The PDK used here is IHP SG13G2 with a modified .lib file: the timing, capacitance and power values were changed, while the .lef, .gds and wire RC files are unchanged. All results below are for the modified .lib, and differ from what the original PDK gives.

## src/rtl/dsmod_feeder.sv

```systemverilog
// Sample-rate feeder for a delta-sigma modulator: start/stop sequencing, one
// sample per oversampling period over valid/ready, and a linear mute-gain ramp.
//
// state     | meaning
// IDLE      | modulator held cleared, gain 0, no sample requests
// RAMP_UP   | gain steps +1 per sample period toward full scale
// RUN       | full gain (2^gw), samples passed straight through
// RAMP_DOWN | gain steps -1 per sample period toward 0
module dsmod_feeder #(
   parameter int n   = 16,
   parameter int osr = 64,
   parameter int gw  = 8
) (
   input  logic                clk,
   input  logic                clr,
   input  logic                en,
   input  logic signed [n-1:0] in,
   input  logic                in_valid,
   output logic                in_ready,
   output logic signed [n-1:0] mod_in,
   output logic                mod_clr,
   output logic                busy,
   output logic                running,
   output logic                underrun
);

   localparam int dw = (osr > 2) ? $clog2(osr) : 1;
   localparam logic [dw-1:0] div_last = dw'(osr - 1);
   localparam logic [gw:0]   g_full   = {1'b1, {gw{1'b0}}};
   localparam logic [gw:0]   g_top    = {1'b0, {gw{1'b1}}};
   localparam logic [gw:0]   g_one    = (gw+1)'(1);

   typedef enum logic [1:0] {IDLE, RAMP_UP, RUN, RAMP_DOWN} state_t;

   state_t                    state, state_next;
   logic [dw-1:0]             div;
   logic [gw:0]               g, g_next;
   logic signed [n-1:0]       sample_r;
   logic                      strobe;
   logic signed [n+gw+1:0]    sample_x, g_x;

   assign sample_x = {{(gw+2){sample_r[n-1]}}, sample_r};
   assign g_x      = signed'({{(n+1){1'b0}}, g});

   always_comb begin
      state_next = state;
      g_next     = g;
      strobe     = (div == div_last) && (state != IDLE);
      case (state)
         IDLE: begin
            g_next = '0;
            if (en) state_next = RAMP_UP;
         end
         RAMP_UP: begin
            // g can sit at full scale here after a quick RUN->down->up bounce
            if (strobe && g != g_full) g_next = g + g_one;
            if (!en)
               state_next = RAMP_DOWN;
            else if (g == g_full || (strobe && g == g_top))
               state_next = RUN;
         end
         RUN: begin
            g_next = g_full;
            if (!en) state_next = RAMP_DOWN;
         end
         RAMP_DOWN: begin
            if (strobe && g != '0) g_next = g - g_one;
            if (en)
               state_next = RAMP_UP;
            else if (g == '0 || (strobe && g == g_one))
               state_next = IDLE;
         end
         default: state_next = IDLE;
      endcase
      in_ready = strobe;
      mod_clr  = (state == IDLE);
      busy     = (state != IDLE);
      running  = (state == RUN);
   end

   always_ff @(posedge clk) begin
      if (clr) begin
         state    <= IDLE;
         div      <= '0;
         g        <= '0;
         sample_r <= '0;
         mod_in   <= '0;
         underrun <= 1'b0;
      end else begin
         state <= state_next;
         g     <= g_next;
         if (state == IDLE || state_next == IDLE)
            div <= '0;
         else if (div == div_last)
            div <= '0;
         else
            div <= div + dw'(1);
         if (strobe && in_valid) sample_r <= in;
         underrun <= strobe && !in_valid;
         if (state == IDLE)
            mod_in <= '0;
         else
            mod_in <= n'((sample_x * g_x) >>> gw);
      end
   end

endmodule

```

## config.mk

```make
export PLATFORM = ihp-sg13g2
export DESIGN_NAME = dsmod_feeder
export DESIGN_NICKNAME = d
export VERILOG_FILES = /design/src/rtl/dsmod_feeder.sv
export SDC_FILE = /design/constraint.sdc
export NUM_CORES = 1
export LEC_CHECK = 0
export BUFFER_PORTS_ARGS = -buffer_cell sg13g2_buf_4
export CAP_MARGIN = 20
export CORE_UTILIZATION = 45
export DETAILED_ROUTE_END_ITERATION = 16
export GPL_TIMING_DRIVEN = 0
export LIB_FILES = /design/modified/sg13g2_stdcell_typ_1p20V_25C.lib
export PLACE_DENSITY = 0.68
export SETUP_SLACK_MARGIN = 0.05
export SYNTH_ARGS = -nofsm -noshare
export SYNTH_HDL_FRONTEND = slang
export SYNTH_SLANG_ARGS = --single-unit
```

## constraint.sdc

```tcl
create_clock -name clk -period 10.96 [get_ports clk]
set_input_delay 1.096 -clock clk [delete_from_list [all_inputs] [get_ports clk]]
set_output_delay 1.096 -clock clk [all_outputs]
set_load 0.02 [all_outputs]
```

## ihp-sg13g2_excerpts/config.mk

```make
# Excerpt of ihp-sg13g2/config.mk
# The design's config.mk overrides what is set with ?=.
export DONT_USE_CELLS += \
sg13g2_lgcp_1 \
sg13g2_sighold \
sg13g2_slgcp_1 \
sg13g2_dfrbp_2
export IO_PLACER_V ?= Metal2
export IO_PLACER_H ?= Metal3
export MIN_ROUTING_LAYER    ?= Metal2
export MAX_ROUTING_LAYER    ?= Metal5
```

## ihp-sg13g2_excerpts/tech.lef

```lef
# Excerpt of ihp-sg13g2/lef/sg13g2_tech.lef
LAYER Metal1
  TYPE ROUTING ;
  DIRECTION HORIZONTAL ;
  PITCH 0.42 ;
  WIDTH 0.16 ;
END Metal1
LAYER Metal2
  TYPE ROUTING ;
  DIRECTION VERTICAL ;
  PITCH 0.48 ;
  WIDTH 0.20 ;
END Metal2
LAYER Metal3
  TYPE ROUTING ;
  DIRECTION HORIZONTAL ;
  PITCH 0.42 ;
  WIDTH 0.20 ;
END Metal3
LAYER Metal4
  TYPE ROUTING ;
  DIRECTION VERTICAL ;
  PITCH 0.48 ;
  WIDTH 0.20 ;
END Metal4
LAYER Metal5
  TYPE ROUTING ;
  DIRECTION HORIZONTAL ;
  PITCH 0.42 ;
  WIDTH 0.20 ;
END Metal5
# Excerpt of ihp-sg13g2/lef/sg13g2_stdcell.lef
SITE CoreSite
  CLASS CORE ;
  SIZE 0.48 BY 3.78 ;
END CoreSite
```

## ihp-sg13g2_excerpts/setRC.tcl

```tcl
# Excerpt of ihp-sg13g2/setRC.tcl
# Resistance in kohm and capacitance in pF, per um of wire. Final timing uses extracted values instead.
set_layer_rc -layer Metal2 -resistance 2.53519E-03 -capacitance 1.69121E-04
set_layer_rc -layer Metal3 -resistance 1.54329E-03 -capacitance 1.82832E-04
set_layer_rc -layer Metal4 -resistance 6.31424E-04 -capacitance 1.66454E-04
set_layer_rc -layer Metal5 -resistance 6.84051E-04 -capacitance 8.57431E-05
set_wire_rc -signal -resistance 2.07259E-03 -capacitance 1.73072E-04
set_wire_rc -clock -resistance 2.48603E-03 -capacitance 1.44812E-04
```

## ihp-sg13g2_excerpts/modified/cells.lib

```liberty
/* modified .lib: these are not the original PDK's values */
/* Excerpt of the modified library that the flow read. Cells: for some kinds of gate, the type with
   the most total area after synthesis. It also covers part of the worst setup path after layout.
   Delay tables are given for some arcs of that path, cut to the rows and columns near its slews and
   loads. Where several tables fit an arc's edges, the slowest sets its delay; tables that set no
   delay on this path are left out. The other tables are samples, cut to their first index points.
   Everything else is left out. */
/* /design/modified/sg13g2_stdcell_typ_1p20V_25C.lib (modified) */
library (sg13g2_stdcell_typ_1p20V_25C) {
  delay_model : table_lookup;
  capacitive_load_unit (1,pf);
  leakage_power_unit : "1pW";
  time_unit : "1ns";
  voltage_unit : "1V";
  input_threshold_pct_fall : 50;
  input_threshold_pct_rise : 50;
  nom_voltage : 1.2;
  output_threshold_pct_fall : 50;
  output_threshold_pct_rise : 50;
  slew_lower_threshold_pct_fall : 20;
  slew_lower_threshold_pct_rise : 20;
  slew_upper_threshold_pct_fall : 80;
  slew_upper_threshold_pct_rise : 80;
  power_lut_template (POWER_7x7ds1) {
    variable_1 : input_transition_time;
    variable_2 : total_output_net_capacitance;
  }
  lu_table_template (TIMING_DELAY_7x7ds1) {
    variable_1 : input_net_transition;
    variable_2 : total_output_net_capacitance;
  }
  power_lut_template (passive_POWER_7x1ds1) {
    variable_1 : input_transition_time;
  }
  cell (sg13g2_a21oi_1) {
    area : 9.072;
    cell_leakage_power : 172.86;
    pin (Y) {
      direction : "output";
      function : "!((A1*A2)+B1)";
    }
    pin (A1) {
      direction : "input";
      capacitance : 0.00301392;
    }
    pin (A2) {
      direction : "input";
      capacitance : 0.00304949;
    }
    pin (B1) {
      direction : "input";
      capacitance : 0.00287829;
    }
  }
  cell (sg13g2_a22oi_1) {
    area : 10.8486;
    pin (Y) {
      direction : "output";
      function : "!((A1*A2)+(B1*B2))";
      timing () {
        related_pin : "A2";
        timing_sense : negative_unate;
        timing_type : combinational;
        when : "(A1 * B1)";
        cell_rise (TIMING_DELAY_7x7ds1) {
          index_1 ("0.174, 0.3294");
          index_2 ("0.001, 0.0234");
          values ( \
            "0.0926066, 0.213619", \
            "0.113876, 0.255636" \
          );
        }
      }
    }
    pin (A1) {
      direction : "input";
      capacitance : 0.00310361;
    }
    pin (A2) {
      direction : "input";
      capacitance : 0.00309569;
    }
    pin (B1) {
      direction : "input";
      capacitance : 0.00303787;
    }
    pin (B2) {
      direction : "input";
      capacitance : 0.00301539;
    }
  }
  cell (sg13g2_and2_1) {
    area : 9.072;
    cell_leakage_power : 136.234;
    pin (X) {
      direction : "output";
      function : "(A*B)";
      timing () {
        related_pin : "A";
        timing_sense : positive_unate;
        timing_type : combinational;
        cell_rise (TIMING_DELAY_7x7ds1) {
          index_1 ("0.0186, 0.0966, 0.174");
          index_2 ("0.001, 0.0234");
          values ( \
            "0.0623196, 0.126977", \
            "0.092578, 0.15815", \
            "0.112434, 0.178783" \
          );
        }
      }
    }
    pin (A) {
      direction : "input";
      capacitance : 0.00315277;
    }
    pin (B) {
      direction : "input";
      capacitance : 0.00314479;
    }
  }
  cell (sg13g2_buf_1) {
    area : 7.2576;
    cell_leakage_power : 147.825;
    pin (X) {
      direction : "output";
      function : "A";
    }
    pin (A) {
      direction : "input";
      capacitance : 0.00305558;
    }
  }
  cell (sg13g2_buf_4) {
    area : 14.5152;
    pin (X) {
      direction : "output";
      function : "A";
      timing () {
        related_pin : "A";
        timing_sense : positive_unate;
        timing_type : combinational;
        cell_rise (TIMING_DELAY_7x7ds1) {
          index_1 ("0.174, 0.3294");
          index_2 ("0.001, 0.0936");
          values ( \
            "0.157697, 0.245681", \
            "0.206478, 0.300418" \
          );
        }
      }
    }
    pin (A) {
      direction : "input";
      capacitance : 0.0049979;
    }
  }
  cell (sg13g2_dfrbpq_1) {
    area : 48.9888;
    cell_leakage_power : 541.147;
    pin (Q) {
      direction : "output";
      function : "IQ";
      timing () {
        related_pin : "CLK";
        timing_sense : non_unate;
        timing_type : rising_edge;
        cell_rise (TIMING_DELAY_7x7ds1) {
          index_1 ("0.0186, 0.0966, 0.174");
          index_2 ("0.0234, 0.039, 0.0648");
          values ( \
            "0.230418, 0.275467, 0.350212", \
            "0.27009, 0.315259, 0.389632", \
            "0.29666, 0.341818, 0.416179" \
          );
        }
      }
    }
    pin (CLK) {
      direction : "input";
      capacitance : 0.00390525;
      internal_power () {
        rise_power (passive_POWER_7x1ds1) {
          index_1 ("0.0186, 0.0966");
          values ( \
            "0.0104945, 0.0101275" \
          );
        }
      }
    }
    pin (D) {
      direction : "input";
      capacitance : 0.00200166;
    }
    pin (RESET_B) {
      direction : "input";
      capacitance : 0.00717219;
    }
    ff (IQ,IQN) {
      clear : "RESET_B'";
      clocked_on : "CLK";
      next_state : "D";
    }
  }
  cell (sg13g2_inv_1) {
    area : 5.4432;
    cell_leakage_power : 64.2633;
    pin (Y) {
      direction : "output";
      function : "!(A)";
      timing () {
        related_pin : "A";
        timing_sense : negative_unate;
        timing_type : combinational;
        cell_rise (TIMING_DELAY_7x7ds1) {
          index_1 ("0.0186, 0.0966, 0.174");
          index_2 ("0.001, 0.0234");
          values ( \
            "0.0213873, 0.0882928", \
            "0.0414267, 0.132474", \
            "0.0514377, 0.167471" \
          );
        }
      }
    }
    pin (A) {
      direction : "input";
      capacitance : 0.00318287;
    }
  }
  cell (sg13g2_mux2_1) {
    area : 18.144;
    cell_leakage_power : 315.314;
    pin (X) {
      direction : "output";
      function : "(!S*A0)+(S*A1)";
      timing () {
        related_pin : "A0";
        timing_sense : positive_unate;
        timing_type : combinational;
        cell_rise (TIMING_DELAY_7x7ds1) {
          index_1 ("0.0186, 0.0966, 0.174");
          index_2 ("0.001, 0.0234, 0.039");
          values ( \
            "0.108867, 0.206182, 0.267351", \
            "0.157805, 0.255578, 0.31688", \
            "0.191107, 0.290111, 0.35161" \
          );
        }
      }
    }
    pin (A0) {
      direction : "input";
      capacitance : 0.00266933;
    }
    pin (A1) {
      direction : "input";
      capacitance : 0.00276923;
    }
    pin (S) {
      direction : "input";
      capacitance : 0.0048483;
    }
  }
  cell (sg13g2_nand2_1) {
    area : 7.2576;
    cell_leakage_power : 108.869;
    pin (Y) {
      direction : "output";
      function : "!(A*B)";
      internal_power () {
        related_pin : "B";
        rise_power (POWER_7x7ds1) {
          index_1 ("0.0186, 0.0966, 0.174");
          index_2 ("0.001, 0.0234, 0.039");
          values ( \
            "0.0013427, 0.00144426, 0.00142727", \
            "0.0012377, 0.00135056, 0.00135414", \
            "0.00131778, 0.00130811, 0.00133365" \
          );
        }
      }
    }
    pin (A) {
      direction : "input";
      capacitance : 0.00317452;
    }
    pin (B) {
      direction : "input";
      capacitance : 0.00327593;
    }
  }
  cell (sg13g2_nand4_1) {
    area : 10.8864;
    pin (Y) {
      direction : "output";
      function : "!(A*B*C*D)";
      timing () {
        related_pin : "D";
        timing_sense : negative_unate;
        timing_type : combinational;
        cell_fall (TIMING_DELAY_7x7ds1) {
          index_1 ("0.0186, 0.0966, 0.174, 0.3294");
          index_2 ("0.001, 0.0234, 0.039");
          values ( \
            "0.110332, 0.346984, 0.509974", \
            "0.144696, 0.38568, 0.54915", \
            "0.168245, 0.41687, 0.581056", \
            "0.202812, 0.47084, 0.639154" \
          );
        }
      }
    }
    pin (A) {
      direction : "input";
      capacitance : 0.00315813;
    }
    pin (B) {
      direction : "input";
      capacitance : 0.00331137;
    }
    pin (C) {
      direction : "input";
      capacitance : 0.00333198;
    }
    pin (D) {
      direction : "input";
      capacitance : 0.00329927;
    }
  }
  cell (sg13g2_nor2_1) {
    area : 7.2576;
    cell_leakage_power : 111.117;
    pin (Y) {
      direction : "output";
      function : "!(A+B)";
    }
    pin (A) {
      direction : "input";
      capacitance : 0.00410492;
    }
    pin (B) {
      direction : "input";
      capacitance : 0.00394073;
    }
  }
  cell (sg13g2_nor3_1) {
    area : 9.072;
    pin (Y) {
      direction : "output";
      function : "!(A+B+C)";
      timing () {
        related_pin : "B";
        timing_sense : negative_unate;
        timing_type : combinational;
        cell_fall (TIMING_DELAY_7x7ds1) {
          index_1 ("0.0186, 0.0966");
          index_2 ("0.001, 0.0234");
          values ( \
            "0.0221618, 0.0622167", \
            "0.0449795, 0.0999662" \
          );
        }
      }
    }
    pin (A) {
      direction : "input";
      capacitance : 0.00406482;
    }
    pin (B) {
      direction : "input";
      capacitance : 0.00408005;
    }
    pin (C) {
      direction : "input";
      capacitance : 0.00391333;
    }
  }
  cell (sg13g2_o21ai_1) {
    area : 9.072;
    cell_leakage_power : 120.308;
    pin (Y) {
      direction : "output";
      function : "!((A1+A2)*B1)";
      timing () {
        related_pin : "B1";
        timing_sense : negative_unate;
        timing_type : combinational;
        when : "(!A1 * A2)";
        cell_fall (TIMING_DELAY_7x7ds1) {
          index_1 ("0.174, 0.3294, 0.6408, 1.263");
          index_2 ("0.001, 0.0234, 0.039");
          values ( \
            "0.086052, 0.274148, 0.370273", \
            "0.10554, 0.345974, 0.458539", \
            "0.130676, 0.449571, 0.592688", \
            "0.160862, 0.592037, 0.780629" \
          );
        }
      }
    }
    pin (A1) {
      direction : "input";
      capacitance : 0.00418072;
    }
    pin (A2) {
      direction : "input";
      capacitance : 0.00414234;
    }
    pin (B1) {
      direction : "input";
      capacitance : 0.00397994;
    }
  }
  cell (sg13g2_or2_1) {
    area : 9.072;
    cell_leakage_power : 152.81;
    pin (X) {
      direction : "output";
      function : "(A+B)";
      timing () {
        related_pin : "A";
        timing_sense : positive_unate;
        timing_type : combinational;
        cell_rise (TIMING_DELAY_7x7ds1) {
          index_1 ("0.0186, 0.0966, 0.174");
          index_2 ("0.001, 0.0234");
          values ( \
            "0.0715857, 0.155373", \
            "0.118784, 0.203236", \
            "0.149221, 0.234777" \
          );
        }
      }
    }
    pin (A) {
      direction : "input";
      capacitance : 0.00278969;
    }
    pin (B) {
      direction : "input";
      capacitance : 0.00259575;
    }
  }
  cell (sg13g2_tiehi) {
    area : 7.2576;
    cell_leakage_power : 96.3897;
    pin (L_HI) {
      direction : "output";
      function : "1";
    }
  }
  cell (sg13g2_xnor2_1) {
    area : 14.5152;
    cell_leakage_power : 185.029;
    pin (Y) {
      direction : "output";
      function : "!(A^B)";
      timing () {
        related_pin : "A";
        timing_sense : positive_unate;
        timing_type : combinational;
        when : "B";
        cell_rise (TIMING_DELAY_7x7ds1) {
          index_1 ("0.174, 0.3294, 0.6408");
          index_2 ("0.001, 0.0234, 0.039");
          values ( \
            "0.161385, 0.251781, 0.308077", \
            "0.200903, 0.294155, 0.350479", \
            "0.255508, 0.357871, 0.413938" \
          );
        }
      }
      timing () {
        related_pin : "A";
        timing_sense : non_unate;
        timing_type : combinational;
        cell_rise (TIMING_DELAY_7x7ds1) {
          index_1 ("0.0966, 0.174, 0.3294");
          index_2 ("0.001, 0.0234, 0.039");
          values ( \
            "0.1057, 0.281972, 0.398454", \
            "0.127771, 0.317813, 0.435301", \
            "0.157225, 0.38121, 0.506245" \
          );
        }
      }
      internal_power () {
        related_pin : "B";
        rise_power (POWER_7x7ds1) {
          index_1 ("0.0186, 0.0966, 0.174");
          index_2 ("0.001, 0.0234, 0.039");
          values ( \
            "0.00739783, 0.00736709, 0.00719925", \
            "0.00708425, 0.00723086, 0.00719523", \
            "0.00708944, 0.00724383, 0.00719269" \
          );
        }
      }
    }
    pin (A) {
      direction : "input";
      capacitance : 0.00742076;
    }
    pin (B) {
      direction : "input";
      capacitance : 0.00671657;
    }
  }
}
```

Results with the modified .lib:
---- Use of the excerpt's cells after synthesis ----
instances and area
  library cell      count  area of all instances (sq um)
  xnor2_1           175    2540.2
  dfrbpq_1          50     2449.4
  nand2_1           241    1749.1
  o21ai_1           124    1124.9
  a21oi_1           120    1088.6
  nor2_1            122    885.4
  buf_1             83     602.4
  a22oi_1           55     596.7
  nand4_1           44     479.0
  and2_1            40     362.9
  buf_4             23     333.8
  nor3_1            36     326.6
  mux2_1            15     272.2
  or2_1             21     190.5
  inv_1             29     157.9
  tiehi             1      7.3
  other types (23)  309    3832.0
  all cells         1488   16998.8

---- Slew, load and delay along the final worst setup path ----
With extracted wires. A load is pins plus wire; the timer also models wire resistance, so a delay can differ from the table's value at that load.
start of the path
  kind .................................... flip-flop to flip-flop
  clock arrival at the launching flip-flop .. 0.2299 ns
arcs
  library cell      arc     transitions  input wire delay (ns)  input slew (ns)  fanout  output load (pF)  arc delay (ns)
  dfrbpq_1          CLK->Q  rise->rise   0.0000                 0.0390           1       0.0252            0.2457
  buf_16            A->X    rise->rise   0.0004                 0.1124           5       0.0701            0.1238
  buf_16            A->X    rise->rise   0.0042                 0.0384           3       0.0289            0.0788
  buf_1             A->X    rise->rise   0.0002                 0.0243           8       0.0545            0.2260
  buf_4             A->X    rise->rise   0.0006                 0.2512           3       0.0264            0.2067
  buf_1             A->X    rise->rise   0.0001                 0.0570           8       0.0549            0.2430
  buf_2             A->X    rise->rise   0.0026                 0.2531           3       0.0186            0.1823
  buf_1             A->X    rise->rise   0.0001                 0.0613           8       0.0496            0.2293
  nand4_1           D->Y    rise->fall   0.0002                 0.2294           1       0.0053            0.2300
  o21ai_1           B1->Y   fall->rise   0.0000                 0.1668           3       0.0186            0.2131
  xnor2_1           A->Y    rise->rise   0.0002                 0.3017           1       0.0073            0.2201
  xnor2_1           B->Y    rise->rise   0.0000                 0.1868           2       0.0132            0.2357
  [... 3 more ...]  --      --           --                     --               --      --                --
  xor2_1            B->X    rise->rise   0.0001                 0.2115           1       0.0078            0.2253
  xnor2_1           B->Y    rise->rise   0.0001                 0.1342           3       0.0171            0.2463
  xnor2_1           A->Y    rise->rise   0.0001                 0.2266           3       0.0344            0.4237
  o21ai_1           B1->Y   rise->fall   0.0012                 0.4038           2       0.0208            0.3402
  nor3_1            C->Y    fall->rise   0.0005                 0.2944           1       0.0195            0.2583
  o21ai_1           B1->Y   rise->fall   0.0006                 0.2477           2       0.0270            0.3315
  a22oi_1           A2->Y   fall->rise   0.0010                 0.2717           1       0.0050            0.1298
  nand2b_2          A_N->Y  rise->rise   0.0001                 0.0821           3       0.0203            0.1715
  nor3_1            B->Y    rise->fall   0.0003                 0.0788           1       0.0100            0.0605
  nor3_2            A->Y    fall->rise   0.0001                 0.0593           3       0.0306            0.1745
  a21o_1            B1->X   rise->rise   0.0011                 0.1815           1       0.0074            0.1091
  nand4_1           D->Y    rise->fall   0.0001                 0.0392           1       0.0035            0.1460
at the end point
  data arrival time ....................... 5.7331 ns
  data required time ...................... 11.0525 ns
  path slack .............................. 5.3193 ns

Results with the modified .lib:
==> metrics <==
sequential area share after synthesis 14.41%; drt via density 6.327; Cells after DPL 1660; outcome completed; overall routing resource usage 10.50%; Tap Cells 0; Die Y-Extent 229.4 um; starting density of the core 45.48%; # fillers 2370; share of layout cells above drive strength 1 8.716%; clock buffer depth 2; area delta synth->final 10.62%; TNS Setup 0 ns; cts repair resizes 0; startpoint types flop; routability cong. just over 0.5; Rows 51; final worst path period share 51.47%; most frequent cells after synthesis nand2_1, xnor2_1, o21ai_1; PwrDens 20.62 nW/um2; antenna fix cells 0; cell repeated most along the worst path xnor2_1; Final Max Slew Viols 0; fin crit period approximately 5.6 ns; peak supply drop 0.8637 mV; Final Hold Fails 0; Core Area 37380 um2; Max Freq between 150 and 200 MHz; RSZ-0062 raised after global routing false; final net count 1691; # clock sinks 50; crit path buf inv count 7; postcts setup bufs 0; Synth Area per Inst 11.43 um2; CP Capture Type flop; footprint of the multi-input gates roughly 13000 um2; combined flip-flop and latch cell area 2449 um2; Worst slew margin roughly 82%; Worst Setup Path Type reg -> reg; vias 10600; count leader, synth nand2_1; CTS root buf buf_8; Layout Utilization about half; CTS Hold Buffers Added 0; DIE WIDTH between 200 and 250 um; Finished Layout Cells 1675; cell count after synthesis 1488; Synth Warn # 1; global-route wire length before repair 64.53 mm; Setup WS post-layout about 5.3 ns; slowest CP cell xnor2_1; CP max stage delay 0.42 ns; Congestion Overflow GR 0; clock latency at the later pin of the worst-skew pair 0.24 ns; drt pass-1 iters 4; Max FO, Critical Path 8; maxcap violations 0; Synth top area share roughly 15%; DRC 0; number of global-route vias before repair 10180; worst-margin pin slew 0.4481 ns; Arr. time, crit path 5.73 ns; CTS tree built; Req. time, crit path 11.05 ns; I/O pin cnt 41; Routed Antenna Nets 0; total CTS buffers 9; WL/cell 24.98 um; ys flop type dfrbpq_1; Max H-tree Level 3; worst slack, placed about 5.3 ns; synth top area cells xnor2_1, dfrbpq_1, nand2_1, o21ai_1, a21oi_1; Worst-path clk slew 0.05 ns; Die ar. 52610 um2; cell accounting for the most synthesized area xnor2_1; # setup viols final 0; detailed-placement wirelength estimate 34.75 mm; Worst path top cell family by delay XOR/XNOR gates; Syn Std Cell Area 17000 um2; leakage 1925 nW; post-synthesis cell type count 39; register bit total from synthesis 50; antenna violations before repair 0; Min-Delay Path Class reg -> reg; final WL approximately 42 mm; Iter 0 DRT Violations 632; max-fanout violation count 0; IO buf count 40; Layout Skew 0.01018 ns; largest net degree at the start of global routing 9
[cells in the final DEF (no fill, tap or decap), types with 7 or more instances in the layout]
master    instances
nand3_1          36
inv_1            29
nor2b_1          19
tiehi            50
nor4_1            8
buf_2            41
xnor2_1         175
o21ai_1         124
nand2b_1         28
a21o_1           31
and3_1           11
dfrbpq_1         50
and2_1           40
a21oi_1         120
nor3_1           36
or2_1            21
buf_8            19
xor2_1           68
buf_4            63
buf_1           166
a22oi_1          55
nor2_1          122
nand3b_1          7
nand2_1         241
nand2_2          13
a221oi_1         22
nand4_1          44
mux2_1           15
[metal layers]
metal | wire, um | global-route usage (%) | vias up
Metal2 | 19970 | 24.72 | 4753
Metal4 | 3193 | 0.9959 | 20
Metal3 | 18490 | 17.02 | 442
Metal1 | - | - | 5383
Metal5 | 183 | 0.09352 | -
[cell families after synthesis]
family / synth area share (%)
xor+xnor: 20.75
mux: 1.718
other cells: 0.04269
flops: 14.41
compound gates: 20.90
buf+inv: 10.23
simple gates: 31.96
[worst reg2reg max path: stages, from the launching register on]
cell	delay [ns]
dfrbpq_1	0.25
buf_16	0.12
buf_16	0.08
buf_1	0.23
buf_4	0.21
buf_1	0.24
buf_2	0.18
buf_1	0.23
nand4_1	0.23
o21ai_1	0.21
xnor2_1	0.22
xnor2_1	0.24
nand2_1	0.16
nor2b_1	0.09
xnor2_1	0.19
xor2_1	0.23
xnor2_1	0.25
xnor2_1	0.42
o21ai_1	0.34
nor3_1	0.26
o21ai_1	0.33
a22oi_1	0.13
nand2b_2	0.17
nor3_1	0.06
nor3_2	0.17
a21o_1	0.11
nand4_1	0.15
[where the power goes]
| group | internal (W) | switching (W) |
|---|---|---|
| logic | 0.00000880 | 0.0000219 |
| registers | 0.000236 | 0.000000799 |
| clock network | 0.0000483 | 0.0000704 |
| total | 0.000293 | 0.0000931 |
[through the flow]
stage / total power, W / instance area [um2] / hold slack (ns)
after detailed placement: 0.0002707 / 18540 / 0.2823
after global routing: 0.0004016 / 18810 / 0.3132
after floorplan: 0.0002587 / 17360 / 0.2639
after global placement: 0.0002684 / 17940 / 0.2723
final: 0.0003878 / 18810 / 0.2915
after CTS: 0.0003912 / 18810 / 0.2961
[flip-flops by register name, indices dropped and copies added (netlist names)]
name and cells:
div 6, underrun 1, sample_r 16, mod_in 16, g 9, state 2
[cell type report]
class / instances / area share, %
plain buffers: 153 / 8.403
clock buffers: 15 / 1.418
inverters: 29 / 0.8394
multi-input cells: 1255 / 68.09
flip-flops and latches: 50 / 13.02
tie cells: 50 / 1.930
repair buffers: 123 / 6.290
[final timing paths]
path | start | end | slack, ns | cells past startpoint
min | div[5] | div[5] | 0.29 | 2
max | g[5] | mod_in[15] | 5.32 | 26
max reg2reg | g[5] | mod_in[15] | 5.32 | 26
min reg2reg | div[5] | div[5] | 0.29 | 2
No activity file was read; power rests on OpenSTA's default activity.
